`config.mk`:
```
export PLATFORM = ihp-sg13g2
export DESIGN_NAME = masked_write_queue
export DESIGN_NICKNAME = d
export VERILOG_FILES = /design/src/rtl/mwq_pkg.sv /design/src/rtl/mwq_fifo.sv /design/src/rtl/masked_write_queue.sv
export SDC_FILE = /design/constraint.sdc
export NUM_CORES = 1
export LEC_CHECK = 0
export BUFFER_PORTS_ARGS = -buffer_cell sg13g2_buf_2
export CAP_MARGIN = 40
export CORE_ASPECT_RATIO = 1.5
export CORE_MARGIN = 18
export CORE_UTILIZATION = 30
export CTS_BUF_LIST = sg13g2_buf_2 sg13g2_buf_4 sg13g2_buf_8
export DETAILED_ROUTE_END_ITERATION = 8
export PLACE_DENSITY_LB_ADDON = 0.05
export SLEW_MARGIN = 20
export SYNTH_ARGS = -nofsm -noshare
export SYNTH_HDL_FRONTEND = slang
export SYNTH_SLANG_ARGS = --single-unit
```
`constraint.sdc`:
```
create_clock -name clock_0 -period 1.6 [get_ports clock_0]
set_clock_uncertainty 0.2 [all_clocks]
set_input_delay 0.24 -clock clock_0 [delete_from_list [all_inputs] [get_ports clock_0]]
set_output_delay 0.24 -clock clock_0 [all_outputs]
set_load 0.01 [all_outputs]
```
`src/rtl/mwq_pkg.sv`:
```
// Shared definitions for the masked write queue.
// Holds the FSM state encoding, the target field bounds inside the wider
// target register (bits 28..26), the derived field/payload widths, the
// default DEPTH/CNT_W values and the masked-merge helper.
package mwq_pkg;

   localparam int FIELD_HI  = 28;
   localparam int FIELD_LO  = 26;
   localparam int FIELD_W   = FIELD_HI - FIELD_LO + 1;
   // A queued entry holds {data, mask}.
   localparam int PAYLOAD_W = 2 * FIELD_W;
   localparam int DEPTH_DEF = 4;
   localparam int CNT_W_DEF = 8;

   typedef enum logic [1:0] {
      ST_IDLE   = 2'd0,
      ST_DRAIN  = 2'd1,
      ST_PAUSED = 2'd2
   } mwq_state_e;

   // Bits with mask=1 take the new data, all others keep their current value.
   function automatic logic [FIELD_W-1:0] merge_bits(
      input logic [FIELD_W-1:0] cur,
      input logic [FIELD_W-1:0] data,
      input logic [FIELD_W-1:0] mask
   );
      return (cur & ~mask) | (data & mask);
   endfunction

endpackage

```
`src/rtl/mwq_fifo.sv`:
```
// Synchronous FIFO holding the buffered {data, mask} write requests.
// Ports:
//   clk_i, rst_i        clock and synchronous active-high reset
//   push_i, wdata_i     write at tail (caller guarantees not full)
//   pop_i, rdata_o      advance head (caller guarantees not empty); rdata_o
//                       always shows the current head entry
//   flush_i             empties the FIFO at the next edge, overrides push/pop
//   level_o             registered occupancy
//   level_next_o        occupancy after the coming edge
module mwq_fifo #(
   parameter int DEPTH = 4,
   parameter int W     = 6,
   parameter int LVL_W = $clog2(DEPTH) + 1
) (
   input  logic             clk_i,
   input  logic             rst_i,
   input  logic             push_i,
   input  logic             pop_i,
   input  logic             flush_i,
   input  logic [W-1:0]     wdata_i,
   output logic [W-1:0]     rdata_o,
   output logic [LVL_W-1:0] level_o,
   output logic [LVL_W-1:0] level_next_o
);

   localparam int PTR_W = $clog2(DEPTH);

   logic [W-1:0]     mem_q [DEPTH];
   logic [PTR_W-1:0] wr_ptr_q, wr_ptr_d;
   logic [PTR_W-1:0] rd_ptr_q, rd_ptr_d;
   logic [LVL_W-1:0] level_q, level_d;

   // DEPTH is a power of two, so pointers wrap naturally on overflow.
   always_comb begin
      wr_ptr_d = wr_ptr_q;
      rd_ptr_d = rd_ptr_q;
      level_d  = level_q;
      if (rst_i || flush_i) begin
         wr_ptr_d = '0;
         rd_ptr_d = '0;
         level_d  = '0;
      end else begin
         if (push_i) wr_ptr_d = wr_ptr_q + PTR_W'(1);
         if (pop_i)  rd_ptr_d = rd_ptr_q + PTR_W'(1);
         level_d = level_q + LVL_W'(push_i) - LVL_W'(pop_i);
      end
   end

   always_ff @(posedge clk_i) begin
      if (rst_i) begin
         wr_ptr_q <= '0;
         rd_ptr_q <= '0;
         level_q  <= '0;
      end else begin
         wr_ptr_q <= wr_ptr_d;
         rd_ptr_q <= rd_ptr_d;
         level_q  <= level_d;
      end
   end

   // Storage needs no reset: level gates every read.
   always_ff @(posedge clk_i) begin
      if (push_i && !rst_i && !flush_i) mem_q[wr_ptr_q] <= wdata_i;
   end

   assign rdata_o      = mem_q[rd_ptr_q];
   assign level_o      = level_q;
   assign level_next_o = level_d;

endmodule

```
`src/rtl/masked_write_queue.sv`:
```
// Masked write queue: buffers masked write requests and applies them in
// order to a 3-bit slice (bits 28..26) of a target register.
// Ports:
//   clock_0, reset          clock, synchronous active-high reset
//   in_valid/in_ready       request handshake, {in_data, in_mask} payload
//   hold                    stops draining, queue still accepts
//   flush                   discards every buffered request
//   reg_q                   target field value
//   applied_cnt             saturating count of applied non-zero-mask writes
//   level                   FIFO occupancy
//   state                   IDLE=0, DRAIN=1, PAUSED=2
//
// state     | meaning
// ----------+-----------------------------------------------
// ST_IDLE   | queue empty
// ST_DRAIN  | entries buffered, one applied per cycle
// ST_PAUSED | entries buffered, draining suspended by hold
module masked_write_queue
   import mwq_pkg::*;
#(
   parameter int DEPTH = DEPTH_DEF,
   parameter int CNT_W = CNT_W_DEF
) (
   input  logic                      clock_0,
   input  logic                      reset,
   input  logic                      in_valid,
   output logic                      in_ready,
   input  logic signed [FIELD_W-1:0] in_data,
   input  logic        [FIELD_W-1:0] in_mask,
   input  logic                      hold,
   input  logic                      flush,
   output logic signed [FIELD_W-1:0] reg_q,
   output logic [CNT_W-1:0]          applied_cnt,
   output logic [$clog2(DEPTH):0]    level,
   output logic [1:0]                state
);

   localparam int LVL_W = $clog2(DEPTH) + 1;

   logic                 push;
   logic                 pop;
   logic [PAYLOAD_W-1:0] head;
   logic [FIELD_W-1:0]   head_data;
   logic [FIELD_W-1:0]   head_mask;
   logic [LVL_W-1:0]     level_nxt;

   logic [FIELD_W-1:0]   tgt_q, tgt_d;
   logic [CNT_W-1:0]     cnt_q, cnt_d;
   mwq_state_e           state_q, state_d;

   // No pass-through: a full queue refuses even if a pop happens this cycle.
   assign in_ready = !reset && (level < LVL_W'(DEPTH));
   assign push     = in_valid && in_ready && !flush;
   assign pop      = !reset && !flush && !hold && (level != '0);

   mwq_fifo #(
      .DEPTH (DEPTH),
      .W     (PAYLOAD_W),
      .LVL_W (LVL_W)
   ) u_fifo (
      .clk_i        (clock_0),
      .rst_i        (reset),
      .push_i       (push),
      .pop_i        (pop),
      .flush_i      (flush),
      .wdata_i      ({in_data, in_mask}),
      .rdata_o      (head),
      .level_o      (level),
      .level_next_o (level_nxt)
   );

   assign {head_data, head_mask} = head;

   always_comb begin
      tgt_d = tgt_q;
      cnt_d = cnt_q;
      if (pop && (head_mask != '0)) begin
         tgt_d = merge_bits(tgt_q, head_data, head_mask);
         if (cnt_q != '1) cnt_d = cnt_q + CNT_W'(1);
      end
   end

   // State tracks the occupancy after this edge and the hold level seen now.
   always_comb begin
      state_d = ST_IDLE;
      if (reset || (level_nxt == '0)) state_d = ST_IDLE;
      else if (hold)                  state_d = ST_PAUSED;
      else                            state_d = ST_DRAIN;
   end

   always_ff @(posedge clock_0) begin
      if (reset) begin
         tgt_q   <= '0;
         cnt_q   <= '0;
         state_q <= ST_IDLE;
      end else begin
         tgt_q   <= tgt_d;
         cnt_q   <= cnt_d;
         state_q <= state_d;
      end
   end

   assign reg_q       = tgt_q;
   assign applied_cnt = cnt_q;
   assign state       = state_q;

endmodule

```
After elaboration in Yosys (flattened, before gate mapping)
Memories as Yosys holds them, arrays and structs flattened. A register that Yosys moved wholly into a read port is not among the register bits.
Index checks and enable logic that the tools add are counted.
{"block": "op_classes", "order_cmp": 1, "n_mux": 6, "bitwise_logic": 4, "n_eq_ne": 1, "n_reduce_logical": 20, "n_addsub": 5}
{"op": "$logic_and A1 B1 Y1", "count": 9}
{"op": "$add A8 B1 Y8 const B", "count": 1}
{"op": "$ne A8 B8 Y1 const B", "count": 1}
{"op": "$and A3 B3 Y3", "count": 2}
{"op": "$mux W2", "count": 3}
{"op": "$reduce_bool A3 Y1", "count": 2}
{"op": "$add A2 B1 Y2 const B", "count": 2}
{"op": "$reduce_or A2 Y1", "count": 2}
{"op": "$add A3 B1 Y3", "count": 1}
{"op": "$logic_not A1 Y1", "count": 3}
{"op": "$logic_not A3 Y1", "count": 1}
{"op": "$lt A3 B3 Y1 const B", "count": 1}
{"op": "$mux W3", "count": 1}
{"op": "$not A3 Y3", "count": 1}
{"op": "$or A3 B3 Y3", "count": 1}
{"op": "$sub A3 B1 Y3", "count": 1}
{"op": "$logic_or A1 B1 Y1", "count": 2}
{"op": "$mux W1", "count": 2}
{"op": "$reduce_and A2 Y1", "count": 1}
{"block": "totals", "output_inout_bits": 17, "register_bits": 20, "ram_bits": 24, "mem_count": 1, "inputBits": 11, "elab_cells": 44}
{"memory": "u_fifo.mem_q", "words": 4, "word_bits": 6, "read_ports": 1, "rd_ports_with_merged_regs": 1, "write_ports": 1, "line": "mwq_fifo.sv:28", "source": "logic [W-1:0] mem_q [DEPTH];"}

Depth between registers and ports, before layout
Gate-level depths: netlist (run 1).
{"block": "depth", "ltp_word": 10, "mapped_depth": 7, "depth_no_buf": 4}

Modules after synthesis
A second synthesis (run 1) with hierarchy kept.
{"block": "hier_totals", "hier_cells": 188, "hier_area_um2": 4046.1}
{"module": "mwq_fifo", "instances": 1, "area_per_inst_um2": 2777.8, "cells_per_inst": 108, "seq_area_each_um2": 1616.6}
{"module": "masked_write_queue", "instances": 1, "area_per_inst_um2": 1268.3, "cells_per_inst": 80, "seq_area_each_um2": 636.9}

Least setup slack after synthesis (run 1)
No wires, ideal clock.
{"block": "synth_timing", "path_type": "register to register", "start": "register with a tool-made name", "end": "register cnt_q[1], in the netlist applied_cnt[1]", "path_stages_with_launch": 7, "arrival_ns": 0.979, "path_buffers": 2, "setup_slack_ns": 0.300, "period_less_slack_ns": 1.300, "path_cell_list": "dfrbpq_1 buf_16 mux4_1 or3_1 buf_8 nand4_1 mux2_1"}
{"item": "to (signal assigned)", "line": "masked_write_queue.sv:98", "source": "cnt_q <= cnt_d;"}
{"item": "to (decl)", "line": "masked_write_queue.sv:48", "source": "logic [CNT_W-1:0] cnt_q, cnt_d;"}

==> results of run 1 <==
power breakdown:
part | switching [W] | internal (W) | total [W]
clock network | 0.000294 | 0.000417 | 0.000711
registers | 0.0000274 | 0.00166 | 0.00169
logic | 0.0000742 | 0.0000857 | 0.000160
total | 0.000395 | 0.00217 | 0.00256
path summary, 6_finish.rpt:
check | slack [ns] | cells past startpoint | from | endpoint
worst max-delay path | 0.16 | 4 | flip-flop | applied_cnt[6]
worst min-delay path | 0.07 | 3 | hold | state[1]
worst max register to register | 0.16 | 4 | flip-flop | applied_cnt[6]
worst min register to register | 0.11 | 2 | reg_q[2] | reg_q[2]
tightest hold or removal path, delay by kind of cell:
family                 cells  cell delay (ns)
buffers and inverters      1             0.10
AND/OR/NAND/NOR            1             0.04
AO/OA/AOI/OAI              1             0.03
per-layer routing:
metal   vias up  wire [um]
Metal5        -          0
Metal4        0         46
Metal3       12       2866
Metal2      654       3846
Metal1      834          -
logic make-up after synthesis:
family          Yosys count  share of synthesized area
simple gates             66                     0.1514
flops                    46                     0.5532
mux                      36                     0.1898
buf+inv                  21                    0.05479
compound gates           14                    0.03474
xor+xnor                  4                    0.01425
other cells               1                   0.001782
area by class of cell:
| cell class | instances | area, um^2 | share of cell area |
|---|---|---|---|
| flip-flops and latches | 46 | 2253 | 0.4705 |
| repair buffers | 40 | 341.1 | 0.07121 |
| inverters | 9 | 48.99 | 0.01023 |
| clock inverters | 2 | 10.89 | 0.002273 |
| tie cells | 46 | 333.8 | 0.06970 |
| clock buffers | 9 | 212.3 | 0.04432 |
| multi-input cells | 120 | 1589 | 0.3318 |
cells in the mapped netlist, types with 3 or more instances:
| library cell | n | area, um^2 |
|---|---|---|
| sg13g2_nand2_1 | 6 | 43.55 |
| sg13g2_and3_1 | 3 | 38.10 |
| sg13g2_mux2_1 | 30 | 544.3 |
| sg13g2_a21oi_1 | 7 | 63.50 |
| sg13g2_inv_1 | 9 | 48.99 |
| sg13g2_buf_2 | 5 | 45.36 |
| sg13g2_nor3_1 | 3 | 27.22 |
| sg13g2_nand3_1 | 10 | 90.72 |
| sg13g2_mux4_1 | 6 | 228.6 |
| sg13g2_xnor2_1 | 3 | 43.55 |
| sg13g2_buf_1 | 3 | 21.77 |
| sg13g2_nand4_1 | 9 | 97.98 |
| sg13g2_nor2b_1 | 3 | 27.22 |
| sg13g2_dfrbpq_1 | 46 | 2253 |
| sg13g2_o21ai_1 | 4 | 36.29 |
| sg13g2_nor2_1 | 19 | 137.9 |
flip-flops by register name, summed over array words and instances (netlist names), named ones only:
name             cells
u_fifo.mem_q        24
u_fifo.rd_ptr_q      2
state                2
reg_q                3
applied_cnt          8
u_fifo.wr_ptr_q      2
u_fifo.level_o       3
metrics by stage:
stage,hold slack (ns),worst slack (ns),util
after detailed placement,0.1076,0.1467,0.3453
after global routing,0.06640,0.05493,0.3622
after floorplan,0.09862,0.2996,-
after global placement,0.1018,0.1429,0.3453
final,0.07144,0.1585,0.3622
after CTS,0.05911,0.1302,0.3622
==> out/results.txt, run 1 <==
The run finished with clean final reports. The fraction of layout cells with a size suffix above 1 is 0.1507, and the post-route non-filler standard cell count is 272. For the routing usage on Metal2, the log shows 0.1194. The first global-routing pass estimated 10,760 um of wire.

The post-route total power was 0.002563 W; the final number of hold-violating endpoints was 0. The number of buffers between clock root and the deepest sink came out at 2. The tools report the worst path required time as 1.44 ns. TritonCTS built the clock tree. In this design, the stage delay of the slowest critical-path cell is 0.33 ns. For this run, the post-layout net count is 283. Counting every instance in the synthesized netlist gives 188. The initial antenna violation count is 0, and the relative area change from synthesis to final layout is 17.59%.

Power density over the cells: 535.0 nW/um^2. Number of warnings issued by yosys: 1. Entering global routing, the biggest net connects 9 pins. Among all flip-flop cells after synthesis, the most frequent one is sg13g2_dfrbpq_1. The tools report the fraction of Metal4 tracks used by global routing as 0.

The number of max-fanout violations in the final report is 0. Setup violations remaining at the end of the flow were counted as 0. The worst IR drop on VDD was 0.002698 V. In this run, post-CTS repair resized a total of 0 instances.

The normalized max-slew margin came out at 0.9074. The number of different library cells in the post-synthesis netlist is 32, and the share of the yosys chip area belonging to registers is 0.5532. Summed over all layers, the routed wires come to 6759 um. STA classifies the critical path startpoint as a flip-flop. The die covers 23,440 um^2. Fill cells in the final layout number 859. The clock transition time at the flip-flop clock pins of the worst setup and hold paths works out to 0.03 ns. For the number of cell rows, the log shows 37. The initial core utilization is 0.3080, and the post-route cell area is 4790 um^2. The weighted congestion reported at the end of routability-driven placement was 0.4615.

Based on the critical path, the design can be clocked at up to 693.7 MHz. Buffering stage count on the worst path with inverters included: 1. The actual slew at the worst max-slew pin was 0.2321 ns. Number of DRC violations after detailed routing: 0. The critical path is of the reg2reg type. After clock tree synthesis, the flow added hold-fix buffers numbering 0.

The portion of the clock cycle consumed by the worst path in the final layout was 0.9010. After legalization and detailed placement, the total HPWL measured 5203 um. The vias after detailed routing was 1,500; the die width was 131.1 um.

In this run the post-CTS setup repair buffer count came out at 0. In this run, the number of DRC markers left after iteration 0 of detailed routing was 45. The die height is 178.7 um, and the clock latency on the worst-skew pair is 0.17 ns. The placed instances occupy a cell area of 4567 um^2. STA classifies the critical path endpoint as a flip-flop. Synthesis inferred 46 register bits. In this run the count of I/O pins placed on the die edge is 28. The detail-routed net length per standard cell is 24.85 um. In this design, the largest share of critical-path delay is due to multiplexers.

Metal2 is the most crowded layer. The tools report the number of clock sinks as 46. Maximum fanout count along the critical path: 7. In this run the static leakage power is 543.0 nW. The library cells used most frequently in the layout, excluding fill and tap cells, are sg13g2_dfrbpq_1 (46), sg13g2_tiehi (46), sg13g2_mux2_1 (30), sg13g2_buf_2 (28), sg13g2_nor2_1 (19).

The tools report the Metal3 track utilization from global routing as 0.06388. After synthesis the cells add up to 4073 um^2. Setup repair after global routing left no endpoint under its margin. The tightest min-delay check is of the in2reg type. The number of placed instances, taps included, is 261. The repair_antennas step left the layout with diodes totalling 0.

The region available for standard cell placement spans 13,230 um^2. Walking the worst path, the cells encountered are mux4_1 > or3_1 > buf_1 > a221oi_1. The first detailed-routing pass ran for 4 iterations. The final critical path time including I/O delays and setup was 1.442 ns. The logs give 0 for the post-route antenna net violation count and 1,585 for the via count of the first global-routing pass. The count of buffers added on input and output ports is 27.

For this run the aggregate overflow at the end of global routing stands at 0. Cell at the slowest stage of the critical path: sg13g2_mux4_1. The count of max-cap constraint violations was 0; the summed negative setup slack over all endpoints was 0 ns.

After detailed routing, the number of vias per cell comes to 5.515. In this run the clock root is driven by a sg13g2_buf_8. The number of max-slew violations in the final report was 0.

During tapcell insertion the tool placed 0 well taps. The run gives 1.28 ns as the arrival time at the worst endpoint. The overall fraction of global-route tracks in use is 0.04384. The H-tree was split into 3 levels. Counting the buffers created by CTS gives 9. In this run the mean area of a mapped cell was 21.67 um^2.
(Power assumes the default switching activity.)
==> inputs of run 2 (changes only) <==
--- a/config.mk
+++ b/config.mk
@@ -11,3 +11,3 @@
 export CORE_MARGIN = 18
-export CORE_UTILIZATION = 30
+export CORE_UTILIZATION = 59
 export CTS_BUF_LIST = sg13g2_buf_2 sg13g2_buf_4 sg13g2_buf_8
--- a/constraint.sdc
+++ b/constraint.sdc
@@ -4,2 +4,2 @@
 set_output_delay 0.24 -clock clock_0 [all_outputs]
-set_load 0.01 [all_outputs]
+set_load 0.02 [all_outputs]
==> out/results.txt, run 2 (synthesis gave the netlist of run 1 again) <==
Via density per instance: 5.603 (was 5.515). The weighted congestion reported at the end of routability-driven placement was 0.4615 (unchanged). The launching element type of the critical path is a primary input (was a flip-flop). The power density over the cells is 487.8 nW/um^2 (was 535.0 nW/um^2), and the clock latency on the worst-skew pair is 0.23 ns (was 0.17 ns). Number of clock sinks: 46 (unchanged).

The count of buffers from port buffering is 27 (unchanged), and the die width is 103.8 um (was 131.1 um). Capturing element type of the critical path: a flip-flop (unchanged). The logs give 4549 um (was 5203 um) for the HPWL after detailed placement and 0 (unchanged) for the number of tap cells added at floorplan.

Relative area change from synthesis to final layout: 15.81% (was 17.59%). The final number of hold-violating endpoints was 0 (unchanged); the vias after detailed routing was 1,524 (was 1,500). For the H-tree level count, the log shows 3 (unchanged).

The post-route antenna net violation count was 0 (unchanged). The total instance count after detailed placement is 260 (was 261), and the leakage power of the design is 139.4 nW (was 543.0 nW). The logs give 0 (unchanged) for the number of DRC violations after detailed routing and 683.8 MHz (was 693.7 MHz) for the achievable clock frequency.

Type of the most critical hold path: in2reg (unchanged). The clock transition time at the flip-flop clock pins of the worst setup and hold paths was 0.05 ns (was 0.03 ns). The logs give 104 (was 45) for the iteration-0 DRC count of the detailed router and 283 (unchanged) for the net count of the finished layout. The fraction of layout cells with a size suffix above 1 is 0.1507 (unchanged), and the final critical path time including I/O delays and setup is 1.462 ns (was 1.442 ns). The run gives 0 (unchanged) as the number of gates given a new drive strength after cts.

The register bank with the most flops was u_fifo.mem_q (unchanged). The initial antenna violation count is 0 (unchanged). The run gives 0.02262 ns (was 0.07144 ns) as the tightest hold margin. The count of boundary I/O pins is 28 (unchanged).

The overall die area was 14,310 um^2 (was 23,440 um^2); the number of buffers between clock root and the deepest sink was 2 (unchanged). The initial core utilization is 0.6168 (was 0.3080), and the number of cell rows is 26 (was 37). TritonCTS built the clock tree. The actual slew at the worst max-slew pin is 0.2319 ns (was 0.2321 ns), and the antenna diode count is 0 (unchanged). The via count of the first global-routing pass was 1,605 (was 1,585).

The post-layout utilization of the core came out at 0.7143 (was 0.3622). The run gives 1.51 ns (was 1.44 ns) as the worst path required time. The tools report the pre-CTS setup slack as 0.1658 ns (was 0.1467 ns). The arrival time at the worst endpoint came out at 1.38 ns (was 1.28 ns). Largest net degree at the start of global routing: 9 (unchanged).

For the number of setup violations in the final report, the log shows 0 (unchanged). The least setup slack across all paths after layout was 0.1376 ns (was 0.1585 ns); the detailed-route wire length was 6036 um (was 6759 um). The aggregate global routing overflow was 0 (unchanged); the die height was 137.8 um (was 178.7 um). The tools report the count of max-cap constraint violations as 0 (unchanged). Number of max-slew violations in the final report: 0 (unchanged). The clock buffer count from CTS was 9 (unchanged); the worst IR drop on VDD was 0.003706 V (was 0.002698 V). The clock root buffer is sg13g2_buf_4 (was sg13g2_buf_8). The detail-routed net length per standard cell is 22.19 um (was 24.85 um), and the count of fill cells added during filler insertion is 313 (was 859). The type of the worst setup path is in2reg (was reg2reg). The maximum fanout count along the critical path is 7 (unchanged), and the portion of the clock cycle consumed by the worst path in the final layout is 0.9140 (was 0.9010). Commonest non-fill, non-tap cells in the layout: sg13g2_dfrbpq_1 (46), sg13g2_tiehi (46), sg13g2_mux2_1 (30), sg13g2_buf_2 (28), sg13g2_nor2_1 (19) (unchanged).

For the global-route wire length before repair, the log shows 10,030 um (was 10,760 um). First-pass detailed-route iteration total: 4 (unchanged). Flip-flop count of the largest register, all copies and words added: 24 (unchanged). Number of max-fanout violations in the final report: 0 (unchanged). The flow ran to the end, and the final reports show no timing, DRC or antenna violations. The tools report the normalized max-slew margin as 0.9075 (was 0.9074). The overall fraction of global-route tracks in use was 0.06408 (was 0.04384); the area inside the core boundary was 6604 um^2 (was 13,230 um^2). The post-route non-filler standard cell count came out at 272 (unchanged).

Setup repair after global routing left no endpoint under its margin. Summed negative setup slack over all endpoints: 0 ns (unchanged).
run 2: worst paths after layout:
path / from / endpoint / slack (ns) / cells after the start
setup / recovery: hold / applied_cnt[1] / 0.14 / 7
hold / removal: in_mask[1] / u_fifo.mem_q[0][1] / 0.02 / 2
setup reg to reg: flip-flop / applied_cnt[6] / 0.14 / 4
hold reg to reg: reg_q[2] / reg_q[2] / 0.10 / 2
run 2: critical path: stages:
cell and delay [ns]:
sg13g2_dlygate4sd3_1 0.36, sg13g2_buf_2 0.11, sg13g2_nor3_2 0.08, sg13g2_and2_2 0.16, sg13g2_buf_2 0.13, sg13g2_nand4_1 0.13, sg13g2_mux2_1 0.16
run 2: what timing repair did:
| action | 4_1_cts | 5_1_grt |
|---|---|---|
| setup endpoints to repair | 0 | 0 |
| hold endpoints to repair | 1 | 0 |
| hold buffers | 1 | 0 |
| setup buffers | 0 | 0 |
run 2: final cells by class:
| cell class | instances | area (um^2) | area share |
|---|---|---|---|
| flip-flops and latches | 46 | 2253 | 0.4777 |
| multi-input cells | 120 | 1589 | 0.3369 |
| repair buffers | 40 | 350.2 | 0.07423 |
| tie cells | 46 | 333.8 | 0.07077 |
| clock buffers | 9 | 130.6 | 0.02769 |
| inverters | 9 | 48.99 | 0.01038 |
| clock inverters | 2 | 10.89 | 0.002308 |
run 2: report_power, final:
group          internal [W]  total [W]  switching [W]
sequential          0.00166    0.00169      0.0000286
clock              0.000210   0.000454       0.000243
combinational     0.0000868   0.000161      0.0000740
run 2: layer usage:
metal / wire [um] / up-vias / track usage
Metal2: 3381 / 673 / 0.1705
Metal3: 2514 / 22 / 0.09451
Metal1: - / 829 / -
Metal4: 139 / 0 / 0.0003337
Metal5: 0 / - / 0
run 2: metrics by stage:
stage	total power, W	area [um^2]
3_3_place_gp	0.001862	4560
2_1_floorplan	0.001829	4400
4_1_cts	0.002315	4717
6_report	0.002301	4717
3_5_place_dp	0.001865	4560
5_1_grt	0.002388	4717
==> inputs of run 3 (changes only) <==
Settings changed: CELL_PAD_IN_SITES_DETAIL_PLACEMENT from default to 1, CELL_PAD_IN_SITES_GLOBAL_PLACEMENT from default to 2, CORE_UTILIZATION 59 to 42.
==> out/results.txt, run 3 (synthesis gave the netlist of run 1 again) <==
The run finished with clean final reports. Type of the most critical hold path: in2reg (unchanged). Commonest non-fill, non-tap cells in the layout: sg13g2_dfrbpq_1 (46), sg13g2_tiehi (46), sg13g2_mux2_1 (30), sg13g2_buf_2 (28), sg13g2_nor2_1 (19) (unchanged). Largest net degree at the start of global routing: 9 (unchanged). For the iteration-0 DRC count of the detailed router, the log shows 39 (was 104). The number of DRC violations after detailed routing came out at 0 (unchanged). The die width was 116.4 um (was 103.8 um); the clock latency on the worst-skew pair was 0.23 ns (about the same). The detailed-route wire length is 6797 um (was 6036 um). The logs give 2 (unchanged) for the number of buffers between clock root and the deepest sink and 28 (unchanged) for the count of boundary I/O pins. The tools report the number of max-slew violations in the final report as 0 (unchanged).

The clock transition time at the flip-flop clock pins of the worst setup and hold paths came out at 0.04 ns (was 0.05 ns). The tools report the startpoint of the most critical hold path as in_mask[2] (was in_mask[1]). The flip-flop count of the largest register, all copies and words added was 24 (unchanged); the overall fraction of global-route tracks in use was 0.05591 (was 0.06408). The detail-routed net length per standard cell is 24.81 um (was 22.19 um). The tools report the initial antenna violation count as 0 (unchanged).

The run gives 4 (unchanged) as the first-pass detailed-route iteration total. The number of clock sinks came out at 46 (unchanged). The logs give 671.3 MHz (was 683.8 MHz) for the achievable clock frequency and 0.004758 V (was 0.003706 V) for the worst IR drop on VDD. The overall die area came out at 18,230 um^2 (was 14,310 um^2). Number of max-fanout violations in the final report: 0 (unchanged). The post-route antenna net violation count came out at 0 (unchanged). For the post-route total power, the log shows 0.002312 W (was 0.002301 W). The placed cell area is 4567 um^2 (was 4560 um^2). The tools report the count of max-cap constraint violations as 0 (unchanged). The actual slew at the worst max-slew pin works out to 0.2500 ns (was 0.2319 ns).

The aggregate global routing overflow was 0 (unchanged). The capturing element type of the critical path was a flip-flop (unchanged). Initial core utilization: 0.4336 (was 0.6168). TritonCTS built the clock tree. The register bank with the most flops is u_fifo.mem_q (unchanged). The weighted congestion reported at the end of routability-driven placement was 0.4900 (was 0.4615); the largest incremental delay on the critical path was 0.36 ns (about the same). The tools report the post-CTS setup buffer count as 0 (unchanged). The arrival time at the worst endpoint was 1.41 ns (was 1.38 ns). Cell at the slowest stage of the critical path: sg13g2_dlygate4sd3_1 (unchanged). For the vias after detailed routing, the log shows 1,501 (was 1,524). The type of the worst setup path is in2reg (unchanged). Setup repair after global routing left no endpoint under its margin. The hold-critical path depth works out to 2 (unchanged). Worst reg2reg path endpoint: applied_cnt[6] (unchanged). The count of buffers from port buffering works out to 27 (unchanged). The via count of the first global-routing pass was 1,634 (was 1,605); the number of tap cells added at floorplan was 0 (unchanged). The maximum fanout count along the critical path was 6 (was 7). CP cell instances: dlygate4sd3_1 > buf_2 > or2_1 > nor3_2 > and2_1 > mux2_1 (was dlygate4sd3_1 > buf_2 > nor3_2 > and2_2 > buf_2 > nand4_1 > mux2_1). The internal reg-to-reg setup slack was 0.17 ns (was 0.14 ns); the H-tree level count was 3 (unchanged). The normalized max-slew margin is 0.9003 (was 0.9075). The die height was 156.6 um (was 137.8 um); the leakage power of the design was 287.1 nW (was 139.4 nW). The worst path required time is 1.52 ns (was 1.51 ns). The post-route cell area was 4741 um^2 (was 4717 um^2). The count of fill cells added during filler insertion is 622 (was 313). The relative area change from synthesis to final layout was 16.39% (was 15.81%); the fraction of layout cells with a size suffix above 1 was 0.1496 (was 0.1507). The final critical path time including I/O delays and setup was 1.490 ns (was 1.462 ns). The logs give 0 ns (unchanged) for the summed negative setup slack over all endpoints and 10,890 um (was 10,030 um) for the global-route wire length before repair. The path depth of the worst reg2reg path is 4 (unchanged).

The via density per instance was 5.478 (was 5.603); the antenna diode count was 0 (unchanged). The portion of the clock cycle consumed by the worst path in the final layout was 0.9310 (was 0.9140). For the number of cell rows, the log shows 31 (was 26). The tools report the number of setup violations in the final report as 0 (unchanged). The launching element type of the critical path is a primary input (unchanged). Clock buffer count from CTS: 9 (unchanged).

The net count of the finished layout is 285 (was 283). The final number of hold-violating endpoints was 0 (unchanged). The HPWL after detailed placement came out at 5333 um (was 4549 um). The clock root buffer was sg13g2_buf_4 (unchanged). Area inside the core boundary: 9393 um^2 (was 6604 um^2). The power density over the cells is 487.7 nW/um^2 (was 487.8 nW/um^2). The tools report the destination of the worst hold path as u_fifo.mem_q[0][2] (was u_fifo.mem_q[0][1]).
[run 3: cell count changes in the layout (fill, tap and decap cells not counted), sizes merged]
cell | before | now
buf | 48 | 49
dlygate4sd3 | 1 | 2
[run 3: critical path, delay by kind of cell]
family | cells | cell delay, ns
buf+inv | 2 | 0.46
mux | 1 | 0.21
simple gates | 3 | 0.49
[run 3: worst max path at each step]
stage	startpoint	end	slack, ns	cells after the start
3_5_place_dp	flip-flop	applied_cnt[6]	0.18	4
5_1_grt	flip-flop	applied_cnt[6]	0.04	5
3_3_place_gp	flip-flop	applied_cnt[6]	0.19	4
6_report	reset	u_fifo.mem_q[0][5]	0.11	6
4_1_cts	reset	u_fifo.mem_q[0][0]	0.1	6
2_1_floorplan	flip-flop	applied_cnt[1]	0.30	6
[run 3: cell type report]
cell class,count,area (um^2),share of cell area
clock buffers,9,130.6,0.02755
inverters,9,48.99,0.01033
flip-flops and latches,46,2253,0.4753
clock inverters,2,10.89,0.002296
tie cells,46,333.8,0.07042
multi-input cells,120,1589,0.3352
repair buffers,42,373.8,0.07884
[run 3: what timing repair did]
action                    CTS  global route
gates resized for setup     0             0
hold buffers                2             0
hold endpoints to repair    3             0
[run 3: where the power goes]
part,internal (W),switching [W]
combinational,0.0000885,0.0000782
sequential,0.00166,0.0000301
clock,0.000210,0.000247
[run 3: per-layer routing]
layer / wire, um / global-route usage / part of all wire / vias to the layer above
Metal1: - / - / - / 836
Metal2: 4025 / 0.1610 / 0.59 / 654
Metal3: 2734 / 0.07524 / 0.40 / 11
Metal4: 36 / 0 / 0.0053 / 0
Metal5: 0 / 0 / 0 / -
[run 3: metrics by stage]
stage               std cells    util  hold slack, ns  setup WS, ns
floorplan                 233       -         0.09862        0.2980
global route              274  0.5047        0.001691       0.03674
detailed placement        261  0.4862         0.09857        0.1776
finish                    274  0.5047         0.02124        0.1103
global placement          261  0.4862         0.08344        0.1940
CTS                       274  0.5047         0.01164       0.09626
